### config.mk
export PLATFORM = asap7
export DESIGN_NAME = fifo_drain_arbiter
export DESIGN_NICKNAME = d
export VERILOG_FILES = /design/src/rtl/fifo_pkg.sv /design/src/rtl/axis_reg_slice.sv /design/src/rtl/fifo_drain_arbiter.sv
export SDC_FILE = /design/constraint.sdc
export NUM_CORES = 1
export LEC_CHECK = 0
export BUFFER_PORTS_ARGS = -buffer_cell BUFx2_ASAP7_75t_R
export CAP_MARGIN = 0
export CORE_MARGIN = 0.75
export CORE_UTILIZATION = 40
export CORNER = BC
export CTS_CLUSTER_DIAMETER = 25
export CTS_CLUSTER_SIZE = 24
export DETAILED_ROUTE_END_ITERATION = 8
export GPL_ROUTABILITY_DRIVEN = 1
export PLACE_DENSITY_LB_ADDON = 0.1
export REMOVE_ABC_BUFFERS = 1
export SYNTH_ARGS = -nofsm -noshare
export SYNTH_HDL_FRONTEND = slang
export SYNTH_SLANG_ARGS = --single-unit
### constraint.sdc
# times in ps, capacitances in fF
create_clock -name axis_clk -period 730 [get_ports axis_clk]
set_clock_uncertainty 20 [all_clocks]
set_input_delay 0 -clock axis_clk [delete_from_list [all_inputs] [get_ports axis_clk]]
set_output_delay 0 -clock axis_clk [all_outputs]
set_load 10 [all_outputs]
### src/rtl/fifo_pkg.sv
// Shared definitions for the two-channel FIFO drain arbiter:
// FSM state encoding and channel identifiers.
package fifo_pkg;

    typedef enum logic [1:0] {
        IDLE   = 2'd0,
        GRANT0 = 2'd1,
        GRANT1 = 2'd2
    } state_t;

    localparam logic CH_AS = 1'b0;
    localparam logic CH_LA = 1'b1;

endpackage

### src/rtl/axis_reg_slice.sv
// Single-entry valid/ready register stage; output data never depends
// combinationally on out_ready_i.
module axis_reg_slice #(
    parameter int unsigned W = 46
) (
    input  logic         clk_i,
    input  logic         rst_i,
    input  logic         in_valid_i,
    output logic         in_ready_o,
    input  logic [W-1:0] in_data_i,
    output logic         out_valid_o,
    input  logic         out_ready_i,
    output logic [W-1:0] out_data_o
);

    logic         valid_q;
    logic [W-1:0] data_q;

    assign in_ready_o = ~valid_q | out_ready_i;

    always_ff @(posedge clk_i or posedge rst_i) begin
        if (rst_i) begin
            valid_q <= 1'b0;
            data_q  <= '0;
        end else if (in_ready_o) begin
            valid_q <= in_valid_i;
            if (in_valid_i) begin
                data_q <= in_data_i;
            end
        end
    end

    assign out_valid_o = valid_q;
    assign out_data_o  = data_q;

endmodule

### src/rtl/fifo_drain_arbiter.sv
// Round-robin burst arbiter with urgent override draining two capture
// FIFOs into one AXI-stream egress; each beat is tagged with its source.
module fifo_drain_arbiter
    import fifo_pkg::*;
#(
    parameter int unsigned WIDTH = 45,
    parameter int unsigned CNT_W = 16
) (
    input  logic             axis_clk,
    input  logic             axi_reset,
    input  logic             enable,
    input  logic [7:0]       burst_len,
    input  logic [1:0]       urgent,
    input  logic [1:0]       s_vld,
    output logic [1:0]       s_rdy,
    input  logic [WIDTH-1:0] s_data0,
    input  logic [WIDTH-1:0] s_data1,
    output logic             m_tvalid,
    input  logic             m_tready,
    output logic [WIDTH-1:0] m_tdata,
    output logic             m_tid,
    output logic             busy,
    output logic [CNT_W-1:0] beat_cnt0,
    output logic [CNT_W-1:0] beat_cnt1
);

    state_t           state_q, state_d;
    logic [7:0]       cnt_q, cnt_d;
    logic             last_q, last_d;
    logic [CNT_W-1:0] bcnt0_q, bcnt0_d;
    logic [CNT_W-1:0] bcnt1_q, bcnt1_d;

    logic             slot_free;
    logic             acc;
    logic             gch;
    logic             pick;
    logic [1:0]       cand;
    logic             burst_done;
    logic [WIDTH:0]   slice_in;
    logic [WIDTH:0]   slice_out;

    assign gch      = (state_q == GRANT1) ? CH_LA : CH_AS;
    assign slice_in = {gch, (gch == CH_LA) ? s_data1 : s_data0};

    always_comb begin
        state_d    = state_q;
        cnt_d      = cnt_q;
        last_d     = last_q;
        bcnt0_d    = bcnt0_q;
        bcnt1_d    = bcnt1_q;
        s_rdy      = '0;
        acc        = 1'b0;
        pick       = CH_AS;
        cand       = '0;
        burst_done = 1'b0;
        case (state_q)
            IDLE: begin
                if (enable && (|s_vld)) begin
                    // Urgent+valid channels take precedence; a lone candidate
                    // wins outright, otherwise alternate against last grant.
                    cand = (|(urgent & s_vld)) ? (urgent & s_vld) : s_vld;
                    if (cand == 2'b01)      pick = CH_AS;
                    else if (cand == 2'b10) pick = CH_LA;
                    else                    pick = ~last_q;
                    state_d = (pick == CH_LA) ? GRANT1 : GRANT0;
                    cnt_d   = '0;
                    last_d  = pick;
                end
            end
            GRANT0, GRANT1: begin
                s_rdy[gch] = slot_free;
                acc        = s_vld[gch] & slot_free;
                if (acc) begin
                    cnt_d = (cnt_q == 8'hFF) ? cnt_q : cnt_q + 8'd1;
                    if (gch == CH_LA) bcnt1_d = bcnt1_q + CNT_W'(1);
                    else              bcnt0_d = bcnt0_q + CNT_W'(1);
                end
                burst_done = acc && (burst_len != 8'd0) &&
                             (({1'b0, cnt_q} + 9'd1) >= {1'b0, burst_len});
                if (burst_done ||
                    (slot_free && (~s_vld[gch] ||
                                   (urgent[~gch] & s_vld[~gch] & ~urgent[gch]) ||
                                   ~enable))) begin
                    state_d = IDLE;
                end
            end
            default: state_d = IDLE;
        endcase
    end

    always_ff @(posedge axis_clk or posedge axi_reset) begin
        if (axi_reset) begin
            state_q <= IDLE;
            cnt_q   <= '0;
            last_q  <= CH_LA;
            bcnt0_q <= '0;
            bcnt1_q <= '0;
        end else begin
            state_q <= state_d;
            cnt_q   <= cnt_d;
            last_q  <= last_d;
            bcnt0_q <= bcnt0_d;
            bcnt1_q <= bcnt1_d;
        end
    end

    axis_reg_slice #(
        .W (WIDTH + 1)
    ) u_slice (
        .clk_i       (axis_clk),
        .rst_i       (axi_reset),
        .in_valid_i  (acc),
        .in_ready_o  (slot_free),
        .in_data_i   (slice_in),
        .out_valid_o (m_tvalid),
        .out_ready_i (m_tready),
        .out_data_o  (slice_out)
    );

    assign m_tdata   = slice_out[WIDTH-1:0];
    assign m_tid     = slice_out[WIDTH];
    assign busy      = (state_q != IDLE) | m_tvalid;
    assign beat_cnt0 = bcnt0_q;
    assign beat_cnt1 = bcnt1_q;

endmodule

==> flow_metrics.py <==
metrics = {
    "run_status": {
        "outcome": "finished, final reports clean",
    },
    "finish": {
        "final_util": 0.616,
        "syn_to_final_growth_pct": 50.8,
        "nFillCells": 1059,
        "finalNetCount": 1192,
        "final_area_sq_um": 115,
        "drive_above_1_share": 0.561,
        "diodes": 0,
    },
    "synth": {
        "ys_top_cells_by_area": "DFFASRHQNx1 45%, OA21x2 7.4%, AO21x1 7.0%",
        "netlist_instances": 574,
        "yosysTopAreaCell": "DFFASRHQNx1",
        "synth_warnings": 1,
        "synth_comb_area_leader": "simple AND/OR/NAND/NOR gates",
        "netlist_area_sq_um": 75.9,
        "synth-async-reset-ratio": 1.00,
        "synth.top_cell.area_share": 0.449,
        "yosys-top-cells-count": "98 x INVx1, 90 x DFFASRHQNx1, 61 x AO21x1",
        "synth.distinct_cells": 32,
        "syn_avg_cell_area_sq_um": 0.132,
        "synth_compound_area_frac": 0.173,
        "synth-seq-cells": 90,
        "synthFlopType": "DFFASRHQNx1",
        "synth_xor_area_frac": 0.0574,
        "synth-simple-area-share": 0.225,
        "post-synth-top-count-cell": "INVx1",
        "yosys.area_share.adder": 0.00614,
        "ys_seq_area_frac": 0.449,
    },
    "clocking": {
        "clock_path_buffers": 2,
        "clock_sinks": 90,
        "post_cts_resized": 0,
        "numCtsBuffers": 9,
        "root_buffer": "BUFx4",
        "path_clk_slew_ps": 22,
        "htreeDepth": 3,
        "cts_tree": "done",
        "clkLatencyLatePin_ps": 50,
        "cts_setup_buffers": 0,
    },
    "critical_path": {
        "path_buf_inv": 4,
        "end_kind": "flip-flop",
        "crit_top_cell": "BUFx2",
        "critPathMaxStageDelay_ps": 147,
        "crit_chain": "INVx2, NAND2x1, AO21x1, BUFx2, OR2x2, BUFx2, OA21x2, BUFx2",
        "cpMaxStageDelayCell": "NAND2x1",
        "cp.arrival_ps": 436,
        "path_delay_family": "simple AND/OR/NAND/NOR gates",
        "critPathLaunchType": "flip-flop",
        "required_ps": 747,
        "crit_type": "reg -> reg",
        "cp_max_fo": 50,
    },
    "timing": {
        "rsz0062_at_grt": "false",
        "setup_viol": 0,
        "hold_violations": 0,
        "fmax_mhz": 2380,
        "tightest_slew_ps": 264,
        "fin_crit_ps": 420,
        "relSlewSlack": 0.174,
        "worst_slack_ps": 310,
        "setup_tns_ps": 0,
        "period_share": 0.575,
        "drv_slew": 0,
    },
    "drt": {
        "drt_wl_total_mm": 1.96,
        "vias": 7254,
        "drtAntennaViolNets": 0,
        "dr.pass1.iters": 4,
        "drc": 0,
        "wl_m3_mm": 1.04,
        "drt_iter0_drc": 107,
        "viasPerCell": 6.10,
        "route.m4.wl_um": 177,
        "drt-wirelength-per-cell_um": 1.64,
        "m2_length_um": 666,
        "routed.top_layer": "M5",
    },
    "job": {
        "maxCapViolations": 0,
    },
    "floorplan": {
        "io_pins": 188,
        "die_x_um": 15.3,
        "die_h_um": 15.3,
        "coreArea_sq_um": 186,
        "die_area_sq_um": 233,
        "initial_utilization": 0.409,
        "row_count": 50,
    },
    "placement": {
        "place_ws_ps": 341,
        "place_area_sq_um": 94.2,
        "dp_hpwl_mm": 1.27,
        "io_buffers": 187,
        "gp_congestion": 0.561,
    },
    "global_route": {
        "grt.total_usage": 0.101,
        "grt_first_pass_wirelength_mm": 3.06,
        "grt_start_max_net_pins": 64,
        "grt_pass1_vias": 6863,
        "overflow": 0,
    },
    "power": {
        "ir_drop_v": 0.00279,
        "power_uw": 1250,
        "power.density_nw_per_um2": 10900,
        "power.leakage_uw": 0.0641,
    },
    "min_path": {
        "min_path_type": "in -> reg",
    },
}
report_power, final:
part	switching [uW]	total [uW]	internal, uW
sequential	40.0	310	270
clock	67.8	120	52.2
combinational	463	820	357
layout by cell type (no fill, tap or decap):
master	n
NAND2x1	5
AO221x1	2
BUFx8	3
AO21x1	61
INVx1	97
INVx2	2
OAI22x1	1
BUFx2	440
XNOR2x1	2
INVx5	3
NOR3x1	1
NOR2x2	1
BUFx4	9
AND4x1	2
AO32x1	1
NOR2x1	12
AND2x2	14
AO22x1	2
OA21x2	55
BUFx3	2
FAx1	1
OR4x1	14
DFFASRHQNx1	90
AOI21x1	3
OR5x1	4
MAJx2	2
AND5x1	1
TIEHIx1	90
NAND3x1	1
OR2x2	52
AND3x1	58
OAI21x1	6
XNOR2x2	25
OR3x1	24
OA211x2	3
INVx4	1
cells by family after synthesis:
kind of cell             Yosys count
AND/OR/NAND/NOR                  189
AO/OA/AOI/OAI                    134
buffers and inverters            130
flip-flops                        90
XOR/XNOR                          27
adder cells (fa/ha/maj)            3
other                              1
stage by stage:
stage	hold slack (ps)	instances
after detailed placement	1.44	921
after global placement	1.63	921
after floorplan	-5.23	632
after CTS	-34.0	1129
after global routing	0.0961	1190
final	1.36	1190
final timing paths:
check | startpoint | to | slack, ps | depth (start not counted)
worst max-delay path | state_q[1]$_DFFE_PP0P_ | u_slice.out_data_o[41]$_DFFE_PP0P_ | 310 | 8
worst min-delay path | s_data1[39] | u_slice.out_data_o[39]$_DFFE_PP0P_ | 1 | 7
worst max register to register | state_q[1]$_DFFE_PP0P_ | u_slice.out_data_o[41]$_DFFE_PP0P_ | 310 | 8
worst min register to register | last_q$_DFFE_PP1P_ | last_q$_DFFE_PP1P_ | 20 | 1
max in group asynchronous | axi_reset | last_q$_DFFE_PP1P_ | 597 | 7
min in group asynchronous | axi_reset | beat_cnt0[3]$_DFFE_PP0P_ | 8 | 7
routing by layer:
| metal | vias up | global-route usage |
|---|---|---|
| M5 | 0 | 0.0261 |
| M1 | 2800 | - |
| M7 | - | 0 |
| M4 | 130 | 0.0297 |
| M6 | 0 | 0 |
| M3 | 453 | 0.227 |
| M2 | 3871 | 0.208 |
state kept, by name (all words and copies together) (netlist names):
register             flops
beat_cnt1               16
state_q                  2
last_q                   1
u_slice.out_valid_o      1
u_slice.out_data_o      46
beat_cnt0               16
cnt_q                    8
area by class of cell:
class	count	area, sq um	area share
Clock buffer	12	1.44	0.0126
Tap cell	100	2.92	0.0255
Tie cell	90	3.94	0.0344
Inverter	99	4.36	0.0381
Sequential cell	90	34.1	0.298
Multi-Input combinational cell	353	35.1	0.307
Clock inverter	4	0.394	0.00344
Timing Repair Buffer	442	32.3	0.282
what timing repair did:
item | 4_1_cts | 5_1_grt
endpoints found under the setup margin | 0 | 0
hold buffers | 192 | 61
hold endpoints to repair | 91 | 14
worst register-to-register path: stages, from the launching register on:
cell	delay, ps
DFFASRHQNx1	63
INVx2	60
NAND2x1	154
AO21x1	43
BUFx2	14
OR2x2	13
BUFx2	14
OA21x2	15
BUFx2	13
No activity file was read; power rests on OpenSTA's default activity.
